===== src/rtl/pipe_hazard_arbiter.sv =====
// ---------------------------------------------------------------------------
// pipe_hazard_arbiter
//
// Hazard and stall arbiter for the 5-stage core with split I/D caches.
// - Selects the forwarding source for both ID operands. EX has priority over
//   MEM, and MEM has priority over WB.
// - Inserts LU_BUBBLES front-end bubbles when a load in EX feeds the
//   instruction in ID.
// - Sequences I-miss, D-miss and overlapping (BOTH) miss stalls. Fill-complete
//   pulses that arrive during BOTH are latched, so they can come in any order.
// - Holds the front end on HLT.
// - Gates mispredict flush and BTB write on front-end advance.
//
// Optional build macro: PERF_CNT_EN
//   defined   : stall_cnt / miss_cnt are saturating performance counters
//   undefined : stall_cnt / miss_cnt are tied to 0 and no counter flops exist
//
// Ports
//   clk, reset_n                    clock, async active-low reset
//   id_rs, id_rt, id_use_rs/rt      ID source operands and their use flags
//   id_halt                         HLT in ID
//   ex_is_load                      load in EX
//   dest_ex/m/wb, rw_ex/m/wb        per-stage destination and RegWrite
//   i_hit, d_hit                    cache hits (d_hit=1 when no D access)
//   i_ready, d_ready                single-cycle fill-complete pulses
//   redirect, btb_upd               mispredict / BTB write request from ID
//   pc_we .. wb_we                  stage latch enables
//   bubble_ex                       inject NOP into ID/EX
//   flush_id, btb_we                gated squash / BTB write
//   fwd_a, fwd_b                    0 RF, 1 EX, 2 MEM, 3 WB
//   both_access                     both caches missing concurrently
//   stall_cnt, miss_cnt             performance counters
//
// state      | meaning
// -----------+-----------------------------------------------------------
// S_IDLE     | normal flow; hazards and misses are detected here
// S_I_MISS   | instruction fill pending; front end held, back end drains
// S_D_MISS   | data fill pending; whole pipe frozen
// S_BOTH     | both fills pending; ready pulses latched until both arrive
// S_LU_STALL | load-use bubbles being inserted
// ---------------------------------------------------------------------------
module pipe_hazard_arbiter #(
  parameter int REG_AW     = 2,
  parameter int LU_BUBBLES = 1,   // legal range 1..3
  parameter int CNT_W      = 16
) (
  input  logic              clk,
  input  logic              reset_n,
  input  logic [REG_AW-1:0] id_rs,
  input  logic [REG_AW-1:0] id_rt,
  input  logic              id_use_rs,
  input  logic              id_use_rt,
  input  logic              id_halt,
  input  logic              ex_is_load,
  input  logic [REG_AW-1:0] dest_ex,
  input  logic [REG_AW-1:0] dest_m,
  input  logic [REG_AW-1:0] dest_wb,
  input  logic              rw_ex,
  input  logic              rw_m,
  input  logic              rw_wb,
  input  logic              i_hit,
  input  logic              d_hit,
  input  logic              i_ready,
  input  logic              d_ready,
  input  logic              redirect,
  input  logic              btb_upd,
  output logic              pc_we,
  output logic              id_we,
  output logic              ex_we,
  output logic              m_we,
  output logic              wb_we,
  output logic              bubble_ex,
  output logic              flush_id,
  output logic              btb_we,
  output logic [1:0]        fwd_a,
  output logic [1:0]        fwd_b,
  output logic              both_access,
  output logic [CNT_W-1:0]  stall_cnt,
  output logic [CNT_W-1:0]  miss_cnt
);

  typedef enum logic [2:0] {
    S_IDLE     = 3'd0,
    S_I_MISS   = 3'd1,
    S_D_MISS   = 3'd2,
    S_BOTH     = 3'd3,
    S_LU_STALL = 3'd4
  } state_t;

  // The counter holds the number of bubbles still to come after the current one.
  localparam logic [1:0] LU_INIT = 2'(LU_BUBBLES - 1);

  state_t     state, state_nx;
  logic [1:0] lu_cnt, lu_cnt_nx;
  logic       i_done, i_done_nx;
  logic       d_done, d_done_nx;

  logic       ex_rs_hit, ex_rt_hit;
  logic       lu;
  logic       stall_all;   // freeze every stage
  logic       stall_fe;    // hold PC/IF-ID, bubble into EX, back end drains
  logic       both_c;

  // ---------------- forwarding ----------------
  assign ex_rs_hit = id_use_rs && rw_ex && (id_rs == dest_ex);
  assign ex_rt_hit = id_use_rt && rw_ex && (id_rt == dest_ex);
  assign lu        = ex_is_load && (ex_rs_hit || ex_rt_hit);

  always_comb begin
    fwd_a = 2'd0;
    if (ex_rs_hit)
      fwd_a = 2'd1;
    else if (id_use_rs && rw_m && (id_rs == dest_m))
      fwd_a = 2'd2;
    else if (id_use_rs && rw_wb && (id_rs == dest_wb))
      fwd_a = 2'd3;
  end

  always_comb begin
    fwd_b = 2'd0;
    if (ex_rt_hit)
      fwd_b = 2'd1;
    else if (id_use_rt && rw_m && (id_rt == dest_m))
      fwd_b = 2'd2;
    else if (id_use_rt && rw_wb && (id_rt == dest_wb))
      fwd_b = 2'd3;
  end

  // ---------------- FSM next state ----------------
  always_comb begin
    state_nx  = state;
    lu_cnt_nx = lu_cnt;
    i_done_nx = i_done;
    d_done_nx = d_done;
    stall_all = 1'b0;
    stall_fe  = 1'b0;
    both_c    = 1'b0;
    case (state)
      S_IDLE: begin
        if (!d_hit) begin
          state_nx  = S_D_MISS;
          stall_all = 1'b1;
        end else if (!i_hit) begin
          state_nx = S_I_MISS;
          stall_fe = 1'b1;
        end else if (id_halt) begin
          // HLT holds the front end and leaves the state alone, so a pending
          // load-use is re-evaluated once the halt drops.
          stall_fe = 1'b1;
        end else if (lu) begin
          state_nx  = S_LU_STALL;
          stall_fe  = 1'b1;
          lu_cnt_nx = LU_INIT;
        end
      end
      S_I_MISS: begin
        if (!d_hit) begin
          state_nx  = S_BOTH;
          stall_all = 1'b1;
          both_c    = 1'b1;
          if (i_ready)
            i_done_nx = 1'b1;
        end else if (!i_ready) begin
          stall_fe = 1'b1;
        end else begin
          state_nx = S_IDLE;
        end
      end
      S_D_MISS: begin
        if (!i_hit) begin
          state_nx  = S_BOTH;
          stall_all = 1'b1;
          both_c    = 1'b1;
          if (d_ready)
            d_done_nx = 1'b1;
        end else if (!d_ready) begin
          stall_all = 1'b1;
        end else begin
          state_nx = S_IDLE;
        end
      end
      S_BOTH: begin
        both_c = 1'b1;
        if ((i_done || i_ready) && (d_done || d_ready)) begin
          state_nx  = S_IDLE;
          i_done_nx = 1'b0;
          d_done_nx = 1'b0;
        end else begin
          stall_all = 1'b1;
          if (i_ready)
            i_done_nx = 1'b1;
          if (d_ready)
            d_done_nx = 1'b1;
        end
      end
      S_LU_STALL: begin
        if (!d_hit) begin
          state_nx  = S_D_MISS;
          stall_all = 1'b1;
        end else if (id_halt && i_hit) begin
          // The remaining bubble count is frozen while halted.
          stall_fe = 1'b1;
        end else if (lu_cnt == 2'd0) begin
          state_nx = S_IDLE;
        end else begin
          lu_cnt_nx = lu_cnt - 2'd1;
          stall_fe  = 1'b1;
        end
      end
      default: begin
        state_nx = S_IDLE;
      end
    endcase
  end

  always_ff @(posedge clk or negedge reset_n) begin
    if (!reset_n) begin
      state  <= S_IDLE;
      lu_cnt <= 2'd0;
      i_done <= 1'b0;
      d_done <= 1'b0;
    end else begin
      state  <= state_nx;
      lu_cnt <= lu_cnt_nx;
      i_done <= i_done_nx;
      d_done <= d_done_nx;
    end
  end

  // ---------------- enables and gated side effects ----------------
  // The outputs are combinational. They are forced to their reset values
  // while reset_n is low, whatever the inputs are doing.
  always_comb begin
    pc_we       = 1'b1;
    id_we       = 1'b1;
    ex_we       = 1'b1;
    m_we        = 1'b1;
    wb_we       = 1'b1;
    bubble_ex   = 1'b0;
    both_access = 1'b0;
    flush_id    = 1'b0;
    btb_we      = 1'b0;
    if (reset_n) begin
      pc_we       = !(stall_all || stall_fe);
      id_we       = !(stall_all || stall_fe);
      ex_we       = !stall_all;
      m_we        = !stall_all;
      wb_we       = !stall_all;
      bubble_ex   = stall_fe;
      both_access = both_c;
      // A redirect or BTB write only takes effect in a cycle where the front
      // end actually moves.
      flush_id    = redirect && pc_we;
      btb_we      = btb_upd && pc_we;
    end
  end

  // ---------------- performance counters ----------------
`ifdef PERF_CNT_EN
  localparam logic [CNT_W-1:0] CNT_ONE = {{(CNT_W-1){1'b0}}, 1'b1};

  logic [CNT_W-1:0] stall_q, miss_q;
  logic             miss_evt;

  assign miss_evt = ((state == S_IDLE) &&
                     ((state_nx == S_I_MISS) || (state_nx == S_D_MISS))) ||
                    (((state == S_I_MISS) || (state == S_D_MISS)) &&
                     (state_nx == S_BOTH));

  always_ff @(posedge clk or negedge reset_n) begin
    if (!reset_n) begin
      stall_q <= '0;
      miss_q  <= '0;
    end else begin
      if (!pc_we && (stall_q != '1))
        stall_q <= stall_q + CNT_ONE;
      if (miss_evt && (miss_q != '1))
        miss_q <= miss_q + CNT_ONE;
    end
  end

  assign stall_cnt = stall_q;
  assign miss_cnt  = miss_q;
`else
  assign stall_cnt = '0;
  assign miss_cnt  = '0;
`endif

endmodule


===== config.mk =====
export PLATFORM = asap7
export DESIGN_NAME = pipe_hazard_arbiter
export DESIGN_NICKNAME = d
export VERILOG_FILES = /design/src/rtl/pipe_hazard_arbiter.sv
export SDC_FILE = /design/constraint.sdc
export NUM_CORES = 1
export LEC_CHECK = 0
export BUFFER_PORTS_ARGS = -buffer_cell BUFx4_ASAP7_75t_R
export CAP_MARGIN = 25
export CELL_PAD_IN_SITES_DETAIL_PLACEMENT = 1
export CELL_PAD_IN_SITES_GLOBAL_PLACEMENT = 1
export CORE_MARGIN = 1
export CORE_UTILIZATION = 29
export CORNER = TC
export DETAILED_ROUTE_END_ITERATION = 8
export GPL_TIMING_DRIVEN = 0
export PLACE_DENSITY_LB_ADDON = 0.1
export SLEW_MARGIN = 20
export SYNTH_ARGS = -nofsm -noshare
export SYNTH_HDL_FRONTEND = slang
export SYNTH_SLANG_ARGS = --single-unit

===== constraint.sdc =====
# times in ps, capacitances in fF
create_clock -name clk -period 260 [get_ports clk]
set_input_delay 13 -clock clk [delete_from_list [all_inputs] [get_ports clk]]
set_output_delay 13 -clock clk [all_outputs]
set_load 2 [all_outputs]

==> qor.csv, run 1 <==
metric,value,unit
worstPathMaxFanout,7,
grt_max_degree,11,
power_frac_seq,0.138,
first_global_vias,1540,
placed_cell_area,22.3,sq um
design_area,24.6,sq um
setup_slack,-54.1,ps
swShare,0.384,
grt_pass1_wl,710,um
critPathMaxStageDelay,60,ps
powerDensity,15300,mW/mm^2
pwr-share-clk,0.076,
crit_arrival,301,ps
drv_cap,0,
dpl_worst_slack,-32.4,ps
cts.path.max_buffers,2,
n_antenna_cell,0,
post-route-period-util,1.21,
cts.clk_slew.worst_paths,17,ps
worstPathCellList,BUFx6f > INVx5 > BUFx6f > OR3x1 > AO21x1 > OA211x2 > OR2x2 > BUFx3 > BUFx6f,
die_area,85.8,sq um
ir_worst_vdd,2600,uV
cts_tree,built,
comb_power_share,0.786,
tightest_slew,45.5,ps
required,247,ps
die_h,9.27,um
numCtsBuffers,3,
ios,70,
reg2reg_from,state[0],
hold_path.class,input pin to async pin,
track_usage,0.0645,
busiest_layer,M3,
drive_gt1_frac,0.571,
drc,0,
cpLargestDelayFamily,buffers and inverters,
r2r_setup_slack,6,ps
power,0.378,mW
crit_start,state[0],
wl_per_cell,1.54,um
slowest_stage,DFFASRHQNx1,
status,finished with violations,
drt_first_iter_violations,11,
path_buf_inv,5,
setup_viol,9,
grt_overflow,0,
final_cells,290,
use_m4,0.0340,
final_hold_viol_count,0,
violations,negative setup slack,
die_w,9.27,um
area_growth,61.0,%
syn_area,15.3,sq um
fmaxAchievable,3180,MHz
cp-end-kind,output port,
post-route-min-period,314,ps
synth.avg_cell_area,0.106,sq um
whs,12.0,ps
initial_core_util,0.301,
vias,1513,
nets,264,
clockRootBuffer,BUFx2,
ys_seq_area_frac,0.173,
crit_type,flip-flop to output port,
place_inst,271,
ys_seq_elements,7,
crit_top_cell,BUFx6f,
synthCells,145,
gr-usage-m3,0.135,
clk_latency,39,ps
power_leakage,23.3,nW
p_switching,0.145,mW
finClkSkew,2.19,ps
core,50.8,sq um
fin_setup_tns,-393,ps
ys_types,28,
rsz0062_at_grt,yes,
synth_warnings,1,
worstSetupStartpointType,flip-flop,
ant_nets,0,
place_congestion,0.545,
place_hpwl,375,um
clock-sinks,7,
htreeDepth,1,
slew_headroom,0.858,
io_buffers,37,
viasPerCell,5.22,
r2r_cells,7,
drt-total-wl,447,um
rows,26,
path_depth,9,
p_int,0.233,mW
fin_util,0.485,
firstDrtPassIters,3,
slew_violations,0,
grt_use_m2,0.113,
## tightest hold or removal path, stage by stage
cell,delay (ps)
BUFx2,13
BUFx4,25
BUFx2,30
## routing by layer
layer | wire [um] | share of wire
M3 | 219 | 0.49
M2 | 146 | 0.33
M5 | 26 | 0.058
M6 | 0 | 0
M7 | 0 | 0
M4 | 55 | 0.12
## power groups by stage
stage | logic, mW | registers, mW | clock network [mW]
3_3_place_gp | 0.217 | 0.0524 | 0
3_5_place_dp | 0.220 | 0.0526 | 0
5_1_grt | 0.308 | 0.0530 | 0.0300
4_1_cts | 0.270 | 0.0524 | 0.0289
2_1_floorplan | 0.166 | 0.0509 | 0
6_report | 0.297 | 0.0523 | 0.0288
## area by class of cell
class / instances / area, sq um
tie: 39 / 1.71
clock buffer: 4 / 0.292
buffer: 38 / 2.97
sequential: 7 / 2.65
timing repair buffer: 52 / 5.58
inverter: 16 / 0.802
multi-input combinational: 82 / 9.11
fill: 397 / 26.2
tap: 52 / 1.52
## cell usage in the layout (no fill, tap or decap), types with 2 or more instances in the layout
| master | n |
|---|---|
| AND2x2 | 2 |
| AND3x1 | 7 |
| AND4x1 | 9 |
| AND4x2 | 2 |
| AO21x1 | 8 |
| AOI22x1 | 2 |
| BUFx2 | 38 |
| BUFx3 | 14 |
| BUFx4 | 31 |
| BUFx6f | 9 |
| DFFASRHQNx1 | 7 |
| INVx1 | 12 |
| INVx2 | 3 |
| NAND2x1 | 6 |
| NAND2x2 | 2 |
| NOR2x1 | 2 |
| OA211x2 | 5 |
| OA21x2 | 11 |
| OAI21x1 | 2 |
| OR3x1 | 4 |
| OR5x1 | 2 |
| TIEHIx1 | 7 |
| TIELOx1 | 32 |
| XNOR2x2 | 12 |
## state kept, by name (all words and copies together), names as in the netlist
signal	cells
d_done	1
state	3
lu_cnt	2
i_done	1
## cells in the mapped netlist
library cell  number  share of area
INVx3              1         0.0048
AND4x1             9          0.060
OA22x2             1         0.0095
AO22x1             1         0.0086
AND4x2             2          0.015
OAI21x1            2          0.015
AND2x2             2          0.011
OR2x2              1         0.0057
OA211x2            5          0.038
BUFx6f             1         0.0095
OR3x1              4          0.023
XNOR2x2           12           0.13
OR5x1              2          0.015
AOI21x1            1         0.0076
TIEHIx1            1         0.0029
BUFx2             37           0.18
AND3x1             7          0.040
DFFASRHQNx1        7           0.17
TIELOx1            1         0.0029
AND2x4             1         0.0095
AOI22x1            2          0.019
NAND2x1            8          0.046
AO21x1             8          0.046
OR4x1              1         0.0067
NOR2x1             2          0.011
OA21x2            11          0.073
INVx1             14          0.040
INVx2              1         0.0038
## final timing paths
check                            end
max                             m_we
min reg2reg                lu_cnt[1]
min in group clk              i_done
min                           d_done
max reg2reg                 state[2]
max in group asynchronous  lu_cnt[1]
## cells by family (layout without fill, tap and decap cells)
| family | Yosys count | count (layout) | share of synthesized area |
|---|---|---|---|
| other | 2 | 39 | 0.00571 |
| XOR/XNOR | 12 | 12 | 0.126 |
| AO/OA/AOI/OAI | 31 | 31 | 0.217 |
| buffers and inverters | 54 | 110 | 0.234 |
| flip-flops | 7 | 7 | 0.173 |
| AND/OR/NAND/NOR | 39 | 39 | 0.244 |
## repair_timing
action | in CTS | in global routing
endpoints found under the hold margin | 7 | 0
hold buffers | 2 | 0
endpoints found under the setup margin | 8 | 12
resized for setup | 18 | 8
setup buffers | 8 | 5
pin swaps | 9 | 9
cloned | 0 | 0
(Power assumes the default switching activity.)
==> run 2, diff against run 1 <==
--- a/config.mk
+++ b/config.mk
@@ -6,7 +6,7 @@
 export NUM_CORES = 1
 export LEC_CHECK = 0
 export BUFFER_PORTS_ARGS = -buffer_cell BUFx4_ASAP7_75t_R
-export CAP_MARGIN = 25
+export CAP_MARGIN = 30
 export CELL_PAD_IN_SITES_DETAIL_PLACEMENT = 1
 export CELL_PAD_IN_SITES_GLOBAL_PLACEMENT = 1
 export CORE_MARGIN = 1
@@ -14,6 +14,7 @@
 export CORNER = TC
 export DETAILED_ROUTE_END_ITERATION = 8
 export GPL_TIMING_DRIVEN = 0
+export HOLD_SLACK_MARGIN = 8.0
 export PLACE_DENSITY_LB_ADDON = 0.1
 export SLEW_MARGIN = 20
 export SYNTH_ARGS = -nofsm -noshare
==> constraint.sdc (replaced) <==
# times in ps, capacitances in fF
create_clock -name clk -period 260 [get_ports clk]
set_input_delay 39 -clock clk [delete_from_list [all_inputs] [get_ports clk]]
set_output_delay 39 -clock clk [all_outputs]
set_load 2 [all_outputs]
==> run 2 against run 1 <==
Effect of this change: core utilization decreased by 0.20 points; largest cell class unchanged; critical path type unchanged; highest routed layer unchanged; sequential cell count stayed put; cell count shrank 0.69%; the run still ends with negative setup slack unresolved; clock power is 3% lower; first-iteration DRC count fell by 27%.
==> qor.csv, run 2 (same netlist as run 1, synthesis figures left out) <==
metric,value,unit
power_leakage,23.4,nW
finClkSkew,2.12,ps
p_switching,0.143,mW
violations,negative setup slack,
regMostFlops,state,
dpl_worst_slack,-52.2,ps
required,221,ps
swShare,0.385,
worstPathCellList,BUFx6f > INVx5 > OR5x1 > OA21x2 > OA211x2 > OR2x2 > BUFx3 > BUFx6f,
largest_reg_flops,3,
slew_headroom,0.850,
grt_max_degree,12,
vias,1494,
routed-wl-m3,221,um
post-route-min-period,343,ps
clk_latency,38,ps
p_int,0.228,mW
numCtsBuffers,3,
crit_type,flip-flop to output port,
die_h,9.27,um
clock-sinks,7,
mostFrequentLayoutCell,BUFx2,
area_growth,60.3,%
path_buf_inv,4,
reg_top3,"state: 3 flops, lu_cnt: 2 flops",
track_usage,0.0634,
final_cells,288,
final.fill_count,393,
power_frac_seq,0.142,
firstDrtPassIters,2,
slew_violations,0,
cp-end-kind,output port,
place_congestion,0.500,
status,finished with violations,
die_w,9.27,um
core,50.8,sq um
setup_slack,-83.4,ps
drc,0,
cts.clk_slew.worst_paths,16,ps
cts_tree,built,
drt_first_iter_violations,8,
tightest_slew,48.1,ps
slowest_stage,DFFASRHQNx1,
viasPerCell,5.19,
final_cell_mix,"38 x BUFx2, 32 x TIELOx1, 29 x BUFx4",
place_hpwl,368,um
crit_arrival,304,ps
clockRootBuffer,BUFx2,
drt-total-wl,440,um
grt_pass1_wl,696,um
place_inst,271,
hold_path.class,input pin to async pin,
critPathMaxStageDelay,59,ps
worstPathMaxFanout,5,
fmaxAchievable,2910,MHz
nets,262,
ios,70,
final_hold_viol_count,0,
die_area,85.8,sq um
initial_core_util,0.301,
n_antenna_cell,0,
worstSetupStartpointType,flip-flop,
powerDensity,15100,mW/mm^2
pwr-share-clk,0.076,
io_buffers,37,
wl_per_cell,1.53,um
crit_top_cell,BUFx6f,
rsz0062_at_grt,yes,
cts.path.max_buffers,2,
rows,26,
htreeDepth,1,
drive_gt1_frac,0.564,
first_global_vias,1511,
setup_viol,12,
m4_length,49,um
drv_cap,0,
ir_worst_vdd,1930,uV
post-route-period-util,1.32,
comb_power_share,0.783,
ant_nets,0,
cpLargestDelayFamily,simple AND/OR/NAND/NOR gates,
grt_overflow,0,
drt-m2-wl,145,um
run 2: cell types whose count changed in the layout (fill, tap and decap cells not counted), sizes merged:
| cell | delta |
|---|---|
| BUF | -2 |
run 2: power groups by stage:
| stage | combinational, mW | sequential, mW | clock (mW) |
|---|---|---|---|
| after floorplan | 0.169 | 0.0509 | 0 |
| after global placement | 0.219 | 0.0519 | 0 |
| after detailed placement | 0.222 | 0.0522 | 0 |
| after CTS | 0.262 | 0.0521 | 0.0286 |
| after global routing | 0.302 | 0.0532 | 0.0300 |
| final | 0.290 | 0.0527 | 0.0280 |
run 2: stage by stage:
stage	util	instance area [sq um]	TNS (ps)	total power, mW	hold WS (ps)
final	0.483	24.5	-676	0.371	15.9
after floorplan	-	17.0	-74.9	0.219	17.8
after global placement	0.439	22.3	-313	0.271	42.7
after detailed placement	0.439	22.3	-313	0.274	42.8
after global routing	0.483	24.5	-791	0.386	13.0
after CTS	0.469	23.8	-670	0.343	15.2
run 2: what timing repair did:
item / 4_1_cts / 5_1_grt
setup buffers: 8 / 5
hold buffers: 1 / 0
endpoints found under the hold margin: 7 / 0
endpoints found under the setup margin: 9 / 12
pin swaps: 11 / 19
gates resized for setup: 16 / 13
gates cloned: 0 / 0
run 2: worst reg2reg max path, stage by stage (launching register included):
cell and delay (ps):
DFFASRHQNx1 59, BUFx6f 23, BUFx6f 18, BUFx3 16
BUFx6f 17, AND4x1 35, NAND2x1 11, OA211x2 40
NAND2x1 18, OA22x2 24
run 2: metal layers:
metal | GRT usage | share of wire
M7 | 0 | 0
M6 | 0 | 0
M5 | 0.0306 | 0.055
M4 | 0.0326 | 0.11
M3 | 0.136 | 0.50
M2 | 0.110 | 0.33
run 2: worst paths after layout:
check / cells past startpoint / end / from / slack, ps
setup / recovery: 8 / wb_we / state[0] / -83
hold / removal: 2 / state[0] / reset_n / 16
setup reg to reg: 9 / state[2] / state[0] / -16
hold reg to reg: 1 / lu_cnt[1] / lu_cnt[1] / 61
max in group asynchronous: 2 / d_done / reset_n / 230
min in group clk: 3 / i_done / i_ready / 49
run 2: cell type report:
cell class | instances | area [sq um] | area share
Multi-Input combinational cell | 82 | 9.11 | 0.371
Tie cell | 39 | 1.71 | 0.0695
Tap cell | 52 | 1.52 | 0.0618
Inverter | 16 | 0.787 | 0.0321
Clock buffer | 4 | 0.292 | 0.0119
Timing Repair Buffer | 50 | 5.51 | 0.225
Sequential cell | 7 | 2.65 | 0.108
Buffer | 38 | 2.96 | 0.121
==> run 3, diff against run 2 <==
--- a/config.mk
+++ b/config.mk
@@ -5,12 +5,13 @@
 export SDC_FILE = /design/constraint.sdc
 export NUM_CORES = 1
 export LEC_CHECK = 0
+export ABC_AREA = 1
 export BUFFER_PORTS_ARGS = -buffer_cell BUFx4_ASAP7_75t_R
 export CAP_MARGIN = 30
 export CELL_PAD_IN_SITES_DETAIL_PLACEMENT = 1
 export CELL_PAD_IN_SITES_GLOBAL_PLACEMENT = 1
 export CORE_MARGIN = 1
-export CORE_UTILIZATION = 29
+export CORE_UTILIZATION = 36
 export CORNER = TC
 export DETAILED_ROUTE_END_ITERATION = 8
 export GPL_TIMING_DRIVEN = 0
==> constraint.sdc (replaced) <==
# times in ps, capacitances in fF
create_clock -name clk -period 416 [get_ports clk]
set_input_delay 62.4 -clock clk [delete_from_list [all_inputs] [get_ports clk]]
set_output_delay 62.4 -clock clk [all_outputs]
set_load 2 [all_outputs]
==> run 3 against run 2 <==
Effect of this change: the flow now finishes without violations; first-iteration DRC count increased by 63%; global-route usage rose by 0.096 points; core utilization rose by 4.2 points; sequential power fell by 39%; die area is 8.4% lower; critical path depth stayed put; count of clock-buffer cells in the layout stayed put; worst hold slack better by 8.4 ps; routed wire length shrank 9.8%; via count is 5.2% lower; power down 49%; clock power down 38%; critical path type unchanged; highest routed layer unchanged.
==> qor.csv, run 3 <==
metric,value,unit
firstDrtPassIters,2,
place_inst,282,
routed-wl-m3,190,um
drv_cap,0,
ys_seq_area_frac,0.156,
ys_seq_elements,7,
power_leakage,21.3,nW
cpLargestDelayFamily,simple AND/OR/NAND/NOR gates,
final_cell_mix,"39 x BUFx2, 37 x BUFx4, 32 x TIELOx1",
syn_area,17.0,sq um
status,"finished, final reports clean",
fin_setup_tns,0,ps
hold_buffers,0,
synth_warnings,1,
ant_nets,0,
synth_area_leaders,"DFFASRHQNx1 16%, BUFx2 15%, XNOR2x2 7.6%, INVx1 5.7%, OAI21x1 5.5%",
cp-end-kind,output port,
ios,70,
drt_first_iter_violations,13,
hold_path.class,input pin to async pin,
slew_violations,0,
drt-m2-wl,137,um
io_buffers,37,
initial_core_util,0.370,
r2r_setup_slack,157,ps
regMostFlops,state,
mostFrequentLayoutCell,BUFx2,
reg_top3,"state: 3 flops, lu_cnt: 2 flops",
required,354,ps
synth_ff_type,DFFASRHQNx1,
setup_viol,0,
crit_type,flip-flop to output port,
crit_arrival,311,ps
drive_gt1_frac,0.475,
numCtsBuffers,3,
largest_reg_flops,3,
die_area,78.6,sq um
post_cts_resized,0,
worstPathMaxFanout,6,
area_growth,42.1,%
whs,24.3,ps
wl_per_cell,1.39,um
place_hpwl,364,um
ir_worst_vdd,1370,uV
reg2reg_to,state[2],
htreeDepth,1,
fin_util,0.525,
dpl_worst_slack,68.6,ps
grt_max_degree,13,
final_hold_viol_count,0,
r2r_cells,7,
critPathMaxStageDelay,82,ps
final_cells,286,
path_buf_inv,3,
drc,0,
post-cts-setup-buffer-count,0,
worstPathCellList,INVx2 > AND3x2 > OAI21x1 > AND2x4 > NAND2x2 > NAND2x1 > BUFx2 > BUFx4,
drt-total-wl,397,um
yosys.area.top_type,DFFASRHQNx1,
cts.path.max_buffers,2,
grt_overflow,0,
synthCells,158,
nets,262,
m4_length,38,um
slowest_stage,DFFASRHQNx1,
synth_common_cells,"35 x BUFx2, 22 x INVx1, 10 x NAND2x1",
fmaxAchievable,2680,MHz
die_h,8.87,um
grt_pass1_wl,643,um
core,45.9,sq um
ys_async_sr_fraction,1.00,
place_congestion,0.535,
cts.clk_slew.worst_paths,16,ps
reg2reg_from,state[0],
post-route-period-util,0.898,
die_w,8.87,um
vias,1417,
clock-sinks,7,
crit_start,state[0],
viasPerCell,4.95,
setup_slack,42.6,ps
powerDensity,7790,mW/mm^2
clk_latency,38,ps
synth_top_area_frac,0.156,
cts_tree,built,
post-route-min-period,373,ps
finClkSkew,1.97,ps
rows,25,
n_antenna_cell,0,
ys_types,33,
clockRootBuffer,BUFx2,
tightest_slew,61.9,ps
rsz0062_at_grt,no,
slew_headroom,0.807,
first_global_vias,1490,
track_usage,0.0643,
synth.avg_cell_area,0.108,sq um
worstSetupStartpointType,flip-flop,
yosysMostFrequentCell,BUFx2,
-- run 3: cell types whose count changed after synthesis, moves of 5 or more --
cell | before | now
NOR2x1 | 2 | 9
INVx1 | 14 | 22
AND4x1 | 9 | 2
AND2x2 | 2 | 7
OA21x2 | 11 | 4
OAI21x1 | 2 | 8
-- run 3: area by class of cell --
class                           instances  area (sq um)
Fill cell                             381          21.8
Multi-Input combinational cell         89          10.5
Timing Repair Buffer                   37          3.78
Buffer                                 36          2.70
Sequential cell                         7          2.65
Tie cell                               39          1.71
Tap cell                               50          1.46
Inverter                               24          1.09
Clock buffer                            4         0.292
-- run 3: worst register-to-register path, stage by stage, from the launching register on --
cell and delay [ps]:
DFFASRHQNx1 82, INVx2 26, AND3x2 41, OAI21x1 19
AND2x4 26, NAND2x1 15, NOR3x1 18, AOI21x1 16
-- run 3: cell families after synthesis --
kind of cell,synth area share
xor+xnor,0.113
simple gates,0.337
other cells,0.00515
flops,0.156
buf+inv,0.223
compound gates,0.165
-- run 3: power breakdown --
group	leakage, nW	switching, mW	internal (mW)
Sequential	1.12	0.00634	0.0258
Clock	0.273	0.00784	0.00967
Combinational	19.9	0.0712	0.0670
Total	21.3	0.0854	0.102
-- run 3: worst max path at each step --
stage	endpoint	cells past startpoint
6_report	wb_we	8
4_1_cts	wb_we	8
3_5_place_dp	pc_we	9
5_1_grt	wb_we	8
2_1_floorplan	pc_we	7
3_3_place_gp	pc_we	9
-- run 3: layer usage --
layer | track usage | share of wire
M2 | 0.126 | 0.35
M3 | 0.124 | 0.48
M4 | 0.0317 | 0.096
M5 | 0.0332 | 0.076
M6 | 0 | 0
M7 | 0 | 0
-- run 3: per-stage QoR --
step,instance area [sq um],total power [mW]
after floorplan,18.6,0.138
after global placement,23.8,0.169
after detailed placement,23.8,0.171
after CTS,24.1,0.188
after global routing,24.1,0.196
final,24.1,0.188
